--- config.mk ---
export PLATFORM = asap7
export DESIGN_NAME = imem_loader
export DESIGN_NICKNAME = d
export VERILOG_FILES = /design/src/rtl/imem_loader.sv
export SDC_FILE = /design/constraint.sdc
export NUM_CORES = 1
export LEC_CHECK = 0
export ABC_AREA = 1
export BUFFER_PORTS_ARGS = -buffer_cell BUFx2_ASAP7_75t_R
export CELL_PAD_IN_SITES_DETAIL_PLACEMENT = 0
export CELL_PAD_IN_SITES_GLOBAL_PLACEMENT = 1
export CORE_ASPECT_RATIO = 1.1
export CORE_UTILIZATION = 48
export CORNER = BC
export CTS_BUF_LIST = BUFx8_ASAP7_75t_R BUFx16f_ASAP7_75t_R
export CTS_CLUSTER_DIAMETER = 10
export DETAILED_ROUTE_END_ITERATION = 10
export GPL_ROUTABILITY_DRIVEN = 0
export GPL_TIMING_DRIVEN = 0
export PLACE_DENSITY = 0.86
export SLEW_MARGIN = 10
export SYNTH_ARGS = -nofsm -noshare
export SYNTH_HDL_FRONTEND = slang
export SYNTH_SLANG_ARGS = --single-unit
--- constraint.sdc ---
# times in ps, capacitances in fF
create_clock -name clk -period 410 [get_ports clk]
set_input_delay 123 -clock clk [delete_from_list [all_inputs] [get_ports clk]]
set_output_delay 123 -clock clk [all_outputs]
set_load 5 [all_outputs]
--- src/rtl/imem_loader.sv ---
// -----------------------------------------------------------------------------
// imem_loader
//
// Boot-time loader for the instruction memory. Accepts a program image as a
// byte stream (valid/ready), assembles little-endian 32-bit words, writes them
// to the instruction memory and holds the core in reset until the full image
// has been written and its 8-bit payload checksum matches.
//
// Image: 4-byte LE word count N, N*4 payload bytes (LE words), 1 checksum byte
// equal to the sum of all payload bytes mod 256 (header excluded).
//
// Ports
//   clk           system clock, rising edge
//   rst_n         asynchronous active-low reset
//   rx_data_i     incoming byte
//   rx_valid_i    rx_data_i valid
//   rx_ready_o    loader accepts a byte this cycle (combinational from state)
//   restart_i     re-run the load from DONE or ERROR
//   imem_we_o     one-cycle instruction memory write strobe
//   imem_addr_o   word-aligned byte address of the write
//   imem_wdata_o  word to write
//   core_rst_n_o  active-low core reset, released only after a good load
//   load_done_o   high while in DONE
//   load_err_o    high while in ERROR
//
// state   | meaning
// --------+-----------------------------------------------------------
// S_IDLE  | one-cycle pause before a load starts
// S_HDR   | collecting the 4-byte word count
// S_DATA  | collecting payload bytes, one memory write per 4 bytes
// S_CSUM  | collecting the checksum byte
// S_DONE  | image verified, core released
// S_ERROR | bad word count or checksum, core held in reset
// -----------------------------------------------------------------------------
module imem_loader #(
    parameter int XLEN     = 32,
    parameter int MEM_SIZE = 1024
) (
    input  logic            clk,
    input  logic            rst_n,
    input  logic [7:0]      rx_data_i,
    input  logic            rx_valid_i,
    output logic            rx_ready_o,
    input  logic            restart_i,
    output logic            imem_we_o,
    output logic [XLEN-1:0] imem_addr_o,
    output logic [XLEN-1:0] imem_wdata_o,
    output logic            core_rst_n_o,
    output logic            load_done_o,
    output logic            load_err_o
);

    localparam int IDX_W = $clog2(MEM_SIZE) + 1;

    typedef enum logic [2:0] {
        S_IDLE,
        S_HDR,
        S_DATA,
        S_CSUM,
        S_DONE,
        S_ERROR
    } state_t;

    state_t           state_q, state_d;
    logic [1:0]       byte_cnt_q;
    logic [31:0]      n_words_q;
    logic [IDX_W-1:0] word_idx_q;
    logic [7:0]       sum_q;
    logic [23:0]      word_buf_q;

    logic             xfer;
    logic             last_byte;
    logic             last_word;
    logic             hdr_bad;
    logic [31:0]      hdr_word;

    assign rx_ready_o = (state_q == S_HDR) || (state_q == S_DATA) || (state_q == S_CSUM);
    assign xfer       = rx_valid_i && rx_ready_o;
    assign last_byte  = (byte_cnt_q == 2'd3);

    // Full header as it will look once the byte on the bus is taken.
    assign hdr_word   = {rx_data_i, n_words_q[23:0]};
    assign hdr_bad    = (hdr_word == 32'd0) || (hdr_word > 32'(MEM_SIZE));
    assign last_word  = (32'(word_idx_q) == (n_words_q - 32'd1));

    always_ff @(posedge clk or negedge rst_n) begin
        if (!rst_n) begin
            state_q <= S_IDLE;
        end else begin
            state_q <= state_d;
        end
    end

    always_comb begin
        state_d = state_q;
        case (state_q)
            S_IDLE:  state_d = S_HDR;
            S_HDR: begin
                if (xfer && last_byte) begin
                    state_d = hdr_bad ? S_ERROR : S_DATA;
                end
            end
            S_DATA: begin
                if (xfer && last_byte && last_word) begin
                    state_d = S_CSUM;
                end
            end
            S_CSUM: begin
                if (xfer) begin
                    state_d = (rx_data_i == sum_q) ? S_DONE : S_ERROR;
                end
            end
            S_DONE, S_ERROR: begin
                if (restart_i) begin
                    state_d = S_IDLE;
                end
            end
            default: state_d = S_IDLE;
        endcase
    end

    always_ff @(posedge clk or negedge rst_n) begin
        if (!rst_n) begin
            byte_cnt_q   <= 2'd0;
            n_words_q    <= 32'd0;
            word_idx_q   <= '0;
            sum_q        <= 8'd0;
            word_buf_q   <= 24'd0;
            imem_we_o    <= 1'b0;
            imem_addr_o  <= '0;
            imem_wdata_o <= '0;
            core_rst_n_o <= 1'b0;
            load_done_o  <= 1'b0;
            load_err_o   <= 1'b0;
        end else begin
            imem_we_o    <= 1'b0;
            // Status flags are registered copies of the next state so they
            // change in the cycle right after the deciding edge.
            core_rst_n_o <= (state_d == S_DONE);
            load_done_o  <= (state_d == S_DONE);
            load_err_o   <= (state_d == S_ERROR);

            if (state_q == S_IDLE) begin
                byte_cnt_q <= 2'd0;
            end

            if (xfer) begin
                case (state_q)
                    S_HDR: begin
                        case (byte_cnt_q)
                            2'd0:    n_words_q[7:0]   <= rx_data_i;
                            2'd1:    n_words_q[15:8]  <= rx_data_i;
                            2'd2:    n_words_q[23:16] <= rx_data_i;
                            default: n_words_q[31:24] <= rx_data_i;
                        endcase
                        // Counter wraps 3 -> 0, ready for the first payload byte.
                        byte_cnt_q <= byte_cnt_q + 2'd1;
                        if (last_byte) begin
                            word_idx_q <= '0;
                            sum_q      <= 8'd0;
                        end
                    end
                    S_DATA: begin
                        sum_q      <= sum_q + rx_data_i;
                        byte_cnt_q <= byte_cnt_q + 2'd1;
                        case (byte_cnt_q)
                            2'd0: word_buf_q[7:0]   <= rx_data_i;
                            2'd1: word_buf_q[15:8]  <= rx_data_i;
                            2'd2: word_buf_q[23:16] <= rx_data_i;
                            default: begin
                                imem_we_o    <= 1'b1;
                                imem_addr_o  <= XLEN'({word_idx_q, 2'b00});
                                imem_wdata_o <= XLEN'({rx_data_i, word_buf_q});
                                word_idx_q   <= word_idx_q + 1'b1;
                            end
                        endcase
                    end
                    default: ;
                endcase
            end
        end
    end

endmodule
==> results of run 1 <==
synth_stat cells, types with 7 or more instances:
cell and number:
AND2x2 18, AND3x1 14, AO21x1 107, AO22x1 9, AOI21x1 12, BUFx2 60, DFFASRHQNx1 126, INVx1 118
NAND2x1 71, NAND2x2 8, NAND3x1 19, NOR2x1 158, OA21x2 7, OAI21x1 17, XNOR2x2 10, XOR2x2 25
layout make-up:
type                    instances  area, um^2
clock inverters                15        2.77
inverters                     119        5.22
clock buffers                  17        5.31
well taps                     116        3.38
repair buffers                 60        4.88
multi-input cells             516        53.3
plain buffers                  63        4.69
fillers                      1229        92.8
tie cells                     147        6.43
flip-flops and latches        126        47.8
where the power goes:
group	switching, W	internal (W)	leakage (nW)
clock	0.000265	0.000399	6.57
sequential	0.0000959	0.000475	14.3
combinational	0.000533	0.000391	48.4
state kept, by name (all words and copies together), names as in the netlist, 2 cells and up:
name          flops
state_q           3
sum_q             8
word_idx_q       11
n_words_q        32
byte_cnt_q        2
imem_wdata_o     32
word_buf_q       24
imem_addr_o      11
logic make-up after synthesis:
logic type,count (synthesis),synth area share (%)
AND/OR/NAND/NOR,314,27.6
buffers and inverters,182,8.92
AO/OA/AOI/OAI,161,14.3
flip-flops,126,43.0
XOR/XNOR,36,5.21
adder cells (fa/ha/maj),5,0.919
other,2,0.0787
cells in the final DEF, fill, tap and decap left out, types with 14 or more instances in the layout:
cell         instances
NAND2x1             71
XOR2x2              25
BUFx2              117
AND2x2              18
TIEHIx1            126
OAI21x1             17
DFFASRHQNx1        126
AND3x1              14
BUFx16f             18
AO21x1             107
NOR2x1             158
NAND3x1             19
TIELOx1             21
INVx1              118
metrics by stage:
stage                     area (um^2)  power, W  cells
final                             134   0.00216   1179
after global routing              134   0.00223   1179
after CTS                         134   0.00217   1179
after detailed placement          126   0.00150   1147
after global placement            125   0.00149   1145
after floorplan                   117   0.00140    971
worst paths after layout:
kind,startpoint,to,slack [ps]
worst max-delay path,rx_data_i[0],sum_q[7]$_DFFE_PN0P_,79
max in group asynchronous,rst_n,n_words_q[24]$_DFFE_PN0P_,251
worst max register to register,n_words_q[1]$_DFFE_PN0P_,load_done_o$_DFF_PN0_,127
worst min-delay path,imem_addr_o[2]$_DFFE_PN0P_,imem_addr_o[2]$_DFFE_PN0P_,41
worst min register to register,imem_addr_o[2]$_DFFE_PN0P_,imem_addr_o[2]$_DFFE_PN0P_,41
min in group asynchronous,rst_n,imem_wdata_o[24]$_DFFE_PN0P_,72
layer usage:
metal	GRT usage [%]	share of wire (%)	vias to the layer above	routed length [um]
M1	-	-	2837	-
M2	23.1	37	4171	839
M3	19.5	52	394	1160
M4	2.44	8.2	68	184
M5	2.20	2.3	0	52
M6	0	0	0	0
M7	0	0	-	0
==> key figures, run 1 <==
Final layout
  – Synth-to-Final Area Change: 20.4%
  – N_diodes: 0
  – Final Util: 59.0%
  – Fin nets: approximately 1100
  – Layout cell share with drive strength beyond 1: 22.1%

Logic synthesis
  – Syn Area/Cell: 0.135 um^2
  – Yosys top cell area share: 43.0%
  – Post-synthesis sequential area ratio: 43.0%
  – FFs w/ async S/R, synth: 100%
  – Cell taking the most area after synthesis: DFFASRHQNx1
  – Most used DFF post-synth: DFFASRHQNx1
  – Synth cell types: 39
  – Synthesized flop and latch total: 126
  – Post-synthesis instance total: 826
  – Top post-synthesis cells by area: DFFASRHQNx1 43%, NOR2x1 12%, AO21x1 8.4%, NAND2x1 5.6%, INVx1 4.6%
  – Synthesis Warnings: 1
  – Area of the mapped netlist: 111 um^2

Global route
  – All-layer global routing usage: 9.64%
  – Largest net degree at the start of global routing: 56
  – First-pass GRT wire length: 3590 um
  – Vias in the first global route: 6968
  – Grt ovf: 0

Drt
  – Routed wire per std cell: roughly 1.9 um
  – DRT iter0 DRCs: 215
  – Via-to-Cell Ratio: 6.34
  – Drt total wl: ~2200 um
  – # DRC: 0
  – DRT antenna net count: 0
  – Routed vias: 7470
  – Drt first pass iters: 5

Timing
  – Unrepaired setup endpoints after global routing: false
  – Fin Hold WS: 40.7 ps
  – Fin. Hold Viols: 0
  – Setup_tns: 0 ps
  – Clock Skews: 5.56 ps
  – Slew @ Worst Pin: 98.6 ps
  – Max-slew violation count: 0
  – Max Fclk: 3.02 GHz
  – Rel. slew slack: ~70%
  – Final period demand of the worst path: 331 ps
  – Fin crit share: 80.8%
  – Final setup vio count: 0
  – Final worst setup slack: 78.8 ps

CTS
  – TritonCTS clock tree: built
  – Clock transition at path regs: 10 ps
  – Hold buffers post-CTS: 0
  – Clk sinks: roughly 130
  – H-Tree Depth: 4
  – Post-CTS setup buffer count: 0
  – Bufs on Longest Clock Path: 2
  – Cts repair resizes: 0
  – Inserted Clock Buffers: 17
  – Root Buffer: BUFx8
  – Skew-Pair Late Insertion Delay: 59 ps

Floorplanning
  – Die footprint: 296 um^2
  – Die width: 16.5 um
  – Core area: 227 um^2
  – Ports: 81
  – Die height: 18.0 um
  – Site Rows: 58
  – Initial core utilization: between 40% and 50%

Run status
  – Status: finished clean

Worst setup path
  – Largest delay share family, worst path: adder cells
  – CP required: 449 ps
  – Critical-path top delay cell: FAx1
  – WP buf/inv: 4
  – Data arrival, critical path: approximately 370 ps
  – Critical-path cell list: BUFx2 -> BUFx2 -> NAND2x1 -> FAx1 -> INVx1 -> FAx1 -> FAx1 -> INVx1 -> FAx1 -> OAI21x1 -> AO22x1 -> XOR2x2 -> AO22x1
  – Worst R2R Path Depth: 11
  – Critical Path Sink Type: flip-flop
  – Cell mode on critical path: FAx1
  – Setup CP Type: in2reg
  – WP depth: 13
  – CP Launch Type: input pin
  – Max incr delay on CP: 31 ps
  – Crit path max fanout: 10

Power
  – Maximum VDD drop: 5.43 mV
  – Static leakage: 69.2 nW
  – Cell Pwr Density: 16100 nW/um^2

Place
  – Pre-CTS setup slack: approximately 25 ps
  – # port buffers: 58
  – Detailed placement HPWL: 1620 um

Hold path
  – Hold crit path type: reg2reg
  – Worst hold path depth: 1

Run
  – Max-cap viol count: 0
Note: power is estimated with default switching activity, not from simulation.
==> run 2: changes to the inputs <==
ABC_AREA = 0   (was 1)
clock period = 305 ps   (was 410 ps; I/O delays follow)
==> key figures, run 2 <==
Logic synthesis
  – Synthesis Warnings: 1 (unchanged)
  – Syn Area/Cell: 0.147 um^2 (was 0.135 um^2)
  – Most used DFF post-synth: DFFASRHQNx1 (unchanged)
  – Main combinational cell family by area after synthesis: simple AND/OR/NAND/NOR gates (unchanged)
  – Post-synthesis sequential area ratio: 48.8% (was 43.0%)
  – Cell taking the most area after synthesis: DFFASRHQNx1 (unchanged)
  – Area of the mapped netlist: 97.9 um^2 (was 111 um^2)
  – Compound-Gate Fraction of Synth Area: 16.8% (was 14.3%)
  – FFs w/ async S/R, synth: 100% (unchanged)
  – Synth cell types: 43 (was 39)
  – Xor/xnor share of the synthesized area: 4.78% (was 5.21%)
  – Top post-synthesis cells by area: DFFASRHQNx1 49%, OA21x2 9.1%, NAND2x1 7.7%, BUFx2 4.2%, INVx1 3.5% (was DFFASRHQNx1 43%, NOR2x1 12%, AO21x1 8.4%, NAND2x1 5.6%, INVx1 4.6%)
  – Adder-Cell Fraction of Synth Area: 1.44% (was 0.919%)
  – Simple-gate share of the synthesized area: 19.4% (was 27.6%)
  – Synthesized flop and latch total: 126 (unchanged)
  – Most numerous cell in the Yosys netlist: DFFASRHQNx1 (was NOR2x1)
  – Post-synthesis instance total: 667 (was 826)
  – Commonest cells in the netlist: 126 x DFFASRHQNx1, 87 x OA21x2, 86 x NAND2x1, 79 x INVx1, 57 x BUFx2 (was 158 x NOR2x1, 126 x DFFASRHQNx1, 118 x INVx1, 107 x AO21x1, 71 x NAND2x1)
  – Yosys top cell area share: 48.8% (was 43.0%)

Drt
  – Drt first pass iters: 2 (was 5)
  – DRT iter0 DRCs: 172 (was 215)
  – Routed wire per std cell: 1.88 um (was 1.90 um)
  – DRT antenna net count: 0 (unchanged)
  – Drt total wl: 1910 um (was 2240 um)
  – Routed vias: 6599 (was 7470)
  – Via-to-Cell Ratio: 6.49 (was 6.34)
  – # DRC: 0 (unchanged)

Timing
  – Max-slew violation count: 0 (unchanged)
  – Fin Hold WS: 34.5 ps (was 40.7 ps)
  – Fin crit share: about 98%
  – Max Fclk: ~3.4 GHz
  – Fin. Hold Viols: 0 (unchanged)
  – Unrepaired setup endpoints after global routing: false (unchanged)
  – Clock Skews: 8.24 ps (was 5.56 ps)
  – Final setup vio count: 0 (unchanged)
  – Final period demand of the worst path: a little under 300 ps
  – Rel. slew slack: 74.3% (was 69.2%)
  – Slew @ Worst Pin: 82.2 ps (was 98.6 ps)

Global route
  – All-layer global routing usage: 8.98% (was 9.64%)
  – Largest net degree at the start of global routing: 51 (was 56)
  – Vias in the first global route: 5953 (was 6968)
  – Grt ovf: 0 (unchanged)
  – First-pass GRT wire length: 3020 um (was 3590 um)

Worst setup path
  – Data arrival, critical path: 336 ps (was 371 ps)
  – CP required: 343 ps (was 449 ps)
  – Critical Path Sink Type: flip-flop (unchanged)
  – Crit path max fanout: 5 (was 10)
  – Max incr delay on CP: 23 ps (was 31 ps)
  – Critical-path top delay cell: FAx1 (unchanged)
  – Reg2reg start: sum_q[0]$_DFFE_PN0P_ (was n_words_q[1]$_DFFE_PN0P_)
  – RR Endpoint: sum_q[7]$_DFFE_PN0P_ (was load_done_o$_DFF_PN0_)
  – Largest delay share family, worst path: adder cells (unchanged)
  – R2R Setup Slk: 17 ps (was 127 ps)
  – Critical-path cell list: BUFx3 -> BUFx12f -> NAND2x2 -> FAx1 -> INVx1 -> FAx1 -> FAx1 -> INVx1 -> FAx1 -> INVx1 -> MAJx2 -> MAJx2 -> XNOR2x2 -> AO21x1 -> OA21x2 (was BUFx2 -> BUFx2 -> NAND2x1 -> FAx1 -> INVx1 -> FAx1 -> FAx1 -> INVx1 -> FAx1 -> OAI21x1 -> AO22x1 -> XOR2x2 -> AO22x1)
  – CP startpoint: rx_data_i[0] (unchanged)
  – WP buf/inv: 5 (was 4)
  – Worst R2R Path Depth: 14 (was 11)
  – Setup CP Type: in2reg (unchanged)
  – WP depth: 15 (was 13)
  – Cell mode on critical path: FAx1 (unchanged)
  – CP Launch Type: input pin (unchanged)

CTS
  – Clock transition at path regs: 10 ps (about the same)
  – Skew-Pair Late Insertion Delay: 62 ps (was 59 ps)
  – H-Tree Depth: 4 (unchanged)
  – TritonCTS clock tree: built (unchanged)
  – Bufs on Longest Clock Path: 2 (unchanged)
  – Root Buffer: BUFx8 (unchanged)
  – Clk sinks: 126 (unchanged)
  – Inserted Clock Buffers: 17 (unchanged)

Final layout
  – Finished Cell Area: 120 um^2 (was 134 um^2)
  – N_diodes: 0 (unchanged)
  – Commonest cells after routing, fill and taps aside: 126 x DFFASRHQNx1, 126 x TIEHIx1, 110 x BUFx2, 87 x OA21x2, 85 x NAND2x1 (was 158 x NOR2x1, 126 x DFFASRHQNx1, 126 x TIEHIx1, 118 x INVx1, 117 x BUFx2)
  – Regs by FF count: imem_wdata_o (32), n_words_q (32), word_buf_q (24) (unchanged)
  – Synth-to-Final Area Change: 22.3% (was 20.4%)
  – Fin nets: 912 (was 1067)
  – Layout cell share with drive strength beyond 1: 35.0% (was 22.1%)
  – Fillcell total: 1109 (was 1229)
  – Fin cells: 1017 (was 1179)

Power
  – Static leakage: 67.3 nW (was 69.2 nW)
  – Maximum VDD drop: 6.58 mV (was 5.43 mV)
  – Tot Pwr: 0.00233 W (was 0.00216 W)
  – Cell Pwr Density: 19500 nW/um^2 (was 16100 nW/um^2)

Place
  – Post-Place Cells: 981 (was 1147)
  – DP Area: 113 um^2 (was 126 um^2)
  – Detailed placement HPWL: 1370 um (was 1620 um)
  – # port buffers: 57 (was 58)

Run
  – Max-cap viol count: 0 (unchanged)

Floorplanning
  – Die width: 15.6 um (was 16.5 um)
  – Ports: 81 (unchanged)
  – Die footprint: 265 um^2 (was 296 um^2)
  – Die height: 17.0 um (was 18.0 um)
  – Site Rows: 55 (was 58)
  – Initial core utilization: 48.6% (was 49.0%)
  – Core area: 201 um^2 (was 227 um^2)

Run status
  – Status: finished clean (unchanged)

Hold path
  – Hold crit path type: in2async (was reg2reg)
[run 2: cell types whose count changed after synthesis, moves of 12 or more]
cell     before  now
OA21x2        7   87
NOR2x1      158   20
XOR2x2       25    7
NAND2x1      71   86
INVx1       118   79
NAND3x1      19    1
AO21x1      107   37
OR3x1         2   14
[run 2: worst max path at each step]
stage,endpoint,slack [ps]
after CTS,sum_q[7]$_DFFE_PN0P_,3
after global routing,sum_q[7]$_DFFE_PN0P_,0.3
after detailed placement,sum_q[7]$_DFFE_PN0P_,-59
after floorplan,sum_q[7]$_DFFE_PN0P_,-23
final,sum_q[7]$_DFFE_PN0P_,7
after global placement,sum_q[7]$_DFFE_PN0P_,-60
[run 2: where the power goes]
part / internal [W] / leakage [nW] / switching, W
registers: 0.000636 / 14.2 / 0.000124
logic: 0.000372 / 46.8 / 0.000345
clock network: 0.000540 / 6.32 / 0.000316
total: 0.00155 / 67.3 / 0.000786
[run 2: through the flow]
step                util, %  worst slack, ps  setup TNS [ps]
finish                 59.5             6.82               0
global route           59.5            0.343               0
CTS                    59.3             3.46               0
detailed placement     55.9            -59.0            -118
global placement       55.6            -59.7            -121
floorplan                 -            -23.4           -27.3
[run 2: logic make-up after synthesis]
kind of cell	Yosys count
and+or+nand+nor	199
DFF	126
adders and majority gates	8
buffers and inverters	146
AOI/OAI and AO/OA	157
other	2
xor gates and xnor gates	29
[run 2: final cells by class]
| type | count | area [um^2] | share of cell area [%] |
|---|---|---|---|
| plain buffers | 64 | 5.06 | 4.22 |
| clock buffers | 18 | 5.48 | 4.58 |
| clock inverters | 13 | 1.30 | 1.08 |
| inverters | 81 | 3.62 | 3.02 |
| multi-input cells | 393 | 41.6 | 34.7 |
| flip-flops and latches | 126 | 47.8 | 39.9 |
| well taps | 110 | 3.21 | 2.68 |
| tie cells | 147 | 6.43 | 5.37 |
| repair buffers | 65 | 5.35 | 4.47 |
[run 2: what timing repair did]
action | in CTS | in global routing
resized for setup | 0 | 1
endpoints found under the hold margin | 0 | 0
pin swaps | 1 | 3
setup endpoints to repair | 1 | 2
hold buffers | 0 | 0
setup buffers | 1 | 5
[run 2: per-layer routing]
layer	global-route usage [%]	part of all wire, %	wire, um	vias to the layer above
M2	20.9	38	729	3743
M4	2.46	8.4	160	57
M6	0	0	0	0
M1	-	-	-	2457
M7	0	0	0	-
M5	2.13	2.6	50	0
M3	18.5	51	967	342
==> run 3: changes to the inputs <==
RECOVER_POWER = 25   (was not set)
SLEW_MARGIN = 15   (was 10)
==> key figures, run 3 (synthesis gave the netlist of run 2 again) <==
Run
  – Max-cap viol count: 0 (unchanged)

Worst setup path
  – Reg2reg start: sum_q[0]$_DFFE_PN0P_ (unchanged)
  – Worst R2R Path Depth: 14 (unchanged)
  – R2R Setup Slk: 17 ps (about the same)
  – CP startpoint: rx_data_i[0] (unchanged)
  – RR Endpoint: sum_q[7]$_DFFE_PN0P_ (unchanged)
  – Data arrival, critical path: 336 ps (about the same)
  – Setup CP Type: in2reg (unchanged)
  – CP Launch Type: input pin (unchanged)
  – Critical Path Sink Type: flip-flop (unchanged)
  – Critical path endpoint: sum_q[7]$_DFFE_PN0P_ (unchanged)
  – Crit path max fanout: 5 (unchanged)
  – CP required: 343 ps (about the same)

CTS
  – Inserted Clock Buffers: 17 (unchanged)
  – Root Buffer: BUFx8 (unchanged)
  – Skew-Pair Late Insertion Delay: 62 ps (about the same)
  – Clk sinks: 126 (unchanged)
  – TritonCTS clock tree: built (unchanged)
  – Hold buffers post-CTS: 0 (unchanged)
  – Clock transition at path regs: 9 ps (was 10 ps)
  – Bufs on Longest Clock Path: 2 (unchanged)
  – H-Tree Depth: 4 (unchanged)

Global route
  – All-layer global routing usage: 8.98% (unchanged)
  – First-pass GRT wire length: 3020 um (unchanged)
  – Vias in the first global route: 5953 (unchanged)
  – Grt ovf: 0 (unchanged)
  – Largest net degree at the start of global routing: 51 (unchanged)

Timing
  – Clock Skews: 8.24 ps (about the same)
  – Unrepaired setup endpoints after global routing: false (unchanged)
  – Fin. Hold Viols: 0 (unchanged)
  – Max-slew violation count: 0 (unchanged)
  – Fin crit share: 97.8% (about the same)
  – Final setup vio count: 0 (unchanged)
  – Rel. slew slack: 44.5% (was 74.3%)
  – Slew @ Worst Pin: 178 ps (was 82.2 ps)
  – Max Fclk: 3.35 GHz (about the same)
  – Setup_tns: 0 ps (unchanged)
  – Final period demand of the worst path: 298 ps (about the same)

Floorplanning
  – Die footprint: 265 um^2 (unchanged)
  – Site Rows: 55 (unchanged)
  – Core area: 201 um^2 (unchanged)
  – Die width: 15.6 um (unchanged)
  – Ports: 81 (unchanged)
  – Initial core utilization: 48.6% (unchanged)
  – Die height: 17.0 um (unchanged)

Power
  – Clock share of power: 36.7% (about the same)
  – Cell Pwr Density: 19500 nW/um^2 (about the same)
  – Power share of the combinational group: 30.7% (about the same)
  – Maximum VDD drop: 6.57 mV (was 6.58 mV)
  – NetSw: 0.000785 W (was 0.000786 W)
  – Internal: 0.00155 W (about the same)
  – Flop pwr share: 32.6% (about the same)
  – Switching portion of total power: 33.7% (about the same)
  – Static leakage: 67.0 nW (was 67.3 nW)

Run status
  – Status: finished clean (unchanged)

Final layout
  – N_diodes: 0 (unchanged)
  – Final Util: 59.4% (was 59.5%)
  – Fin nets: 912 (unchanged)
  – Synth-to-Final Area Change: 22.1% (was 22.3%)
  – Layout cell share with drive strength beyond 1: 35.0% (unchanged)
  – Regs by FF count: imem_wdata_o (32), n_words_q (32), word_buf_q (24) (unchanged)
  – Fillcell total: 1110 (was 1109)
  – Commonest cells after routing, fill and taps aside: 126 x DFFASRHQNx1, 126 x TIEHIx1, 112 x BUFx2, 87 x OA21x2, 85 x NAND2x1 (was 126 x DFFASRHQNx1, 126 x TIEHIx1, 110 x BUFx2, 87 x OA21x2, 85 x NAND2x1)

Place
  – Detailed placement HPWL: 1370 um (unchanged)
  – # port buffers: 57 (unchanged)

Drt
  – Routed wire per std cell: 1.87 um (was 1.88 um)
  – Routed vias: 6597 (was 6599)
  – Drt first pass iters: 2 (unchanged)
  – Top Layer Used: M5 (unchanged)
  – DRT iter0 DRCs: 180 (was 172)
  – Wl on M2: 729 um (unchanged)
  – DRT antenna net count: 0 (unchanged)
  – Drt total wl: 1900 um (was 1910 um)
  – Routed wire length on M3: 965 um (was 967 um)
  – M4 WL: 159 um (was 160 um)
  – # DRC: 0 (unchanged)
  – Via-to-Cell Ratio: 6.49 (about the same)

Hold path
  – Hold crit path type: reg2reg (was in2async)
run 3: repair_timing:
action | 4_1_cts | 5_1_grt
setup endpoints to repair | 1 | 2
setup buffers | 1 | 5
pin swaps | 1 | 3
gates resized for setup | 0 | 1
run 3: through the flow:
| stage | cells | area (um^2) | hold slack, ps | worst slack (ps) | power, W |
|---|---|---|---|---|---|
| 2_1_floorplan | 812 | 105 | 38.0 | -23.4 | 0.00139 |
| 3_3_place_gp | 979 | 112 | 39.7 | -59.7 | 0.00147 |
| 3_5_place_dp | 981 | 113 | 40.2 | -59.0 | 0.00148 |
| 4_1_cts | 1013 | 119 | 39.5 | 3.46 | 0.00233 |
| 5_1_grt | 1017 | 120 | 41.9 | 0.343 | 0.00240 |
| 6_report | 1017 | 120 | 40.2 | 6.82 | 0.00233 |
run 3: cell type report:
class	count	area (um^2)	share of cell area, %
Sequential cell	126	47.8	40.0
Multi-Input combinational cell	393	41.6	34.8
Tie cell	147	6.43	5.38
Clock buffer	18	5.48	4.59
Timing Repair Buffer	65	5.09	4.26
Buffer	64	5.06	4.23
Inverter	81	3.62	3.03
Tap cell	110	3.21	2.68
Clock inverter	13	1.30	1.09
run 3: power by group through the flow:
stage	clock [W]	combinational, W	sequential [W]
after floorplan	0	0.000638	0.000750
final	0.000857	0.000716	0.000760
after CTS	0.000861	0.000715	0.000759
after detailed placement	0	0.000712	0.000767
after global placement	0	0.000704	0.000771
after global routing	0.000882	0.000748	0.000767
run 3: layer usage:
metal,vias up,global-route usage (%)
M7,-,0
M6,0,0
M5,0,2.13
M4,57,2.46
M3,341,18.5
M2,3742,20.9
M1,2457,-
run 3: worst max-delay path, stage by stage:
cell and delay (ps):
BUFx3 14, BUFx12f 15, NAND2x2 9, FAx1 13, INVx1 14, FAx1 19
FAx1 21, INVx1 14, FAx1 23, INVx1 10, MAJx2 20, MAJx2 19
XNOR2x2 22, AO21x1 13, OA21x2 15
run 3: worst min-delay path by stage:
stage | from | slack [ps] | to | cells after the start
floorplan | imem_addr_o[10]$_DFFE_PN0P_ | 38 | imem_addr_o[10]$_DFFE_PN0P_ | 1
global placement | imem_addr_o[10]$_DFFE_PN0P_ | 40 | imem_addr_o[10]$_DFFE_PN0P_ | 1
detailed placement | imem_addr_o[4]$_DFFE_PN0P_ | 40 | imem_addr_o[4]$_DFFE_PN0P_ | 1
CTS | rst_n | 39 | imem_wdata_o[12]$_DFFE_PN0P_ | 1
global route | imem_addr_o[4]$_DFFE_PN0P_ | 42 | imem_addr_o[4]$_DFFE_PN0P_ | 1
finish | imem_addr_o[4]$_DFFE_PN0P_ | 40 | imem_addr_o[4]$_DFFE_PN0P_ | 1
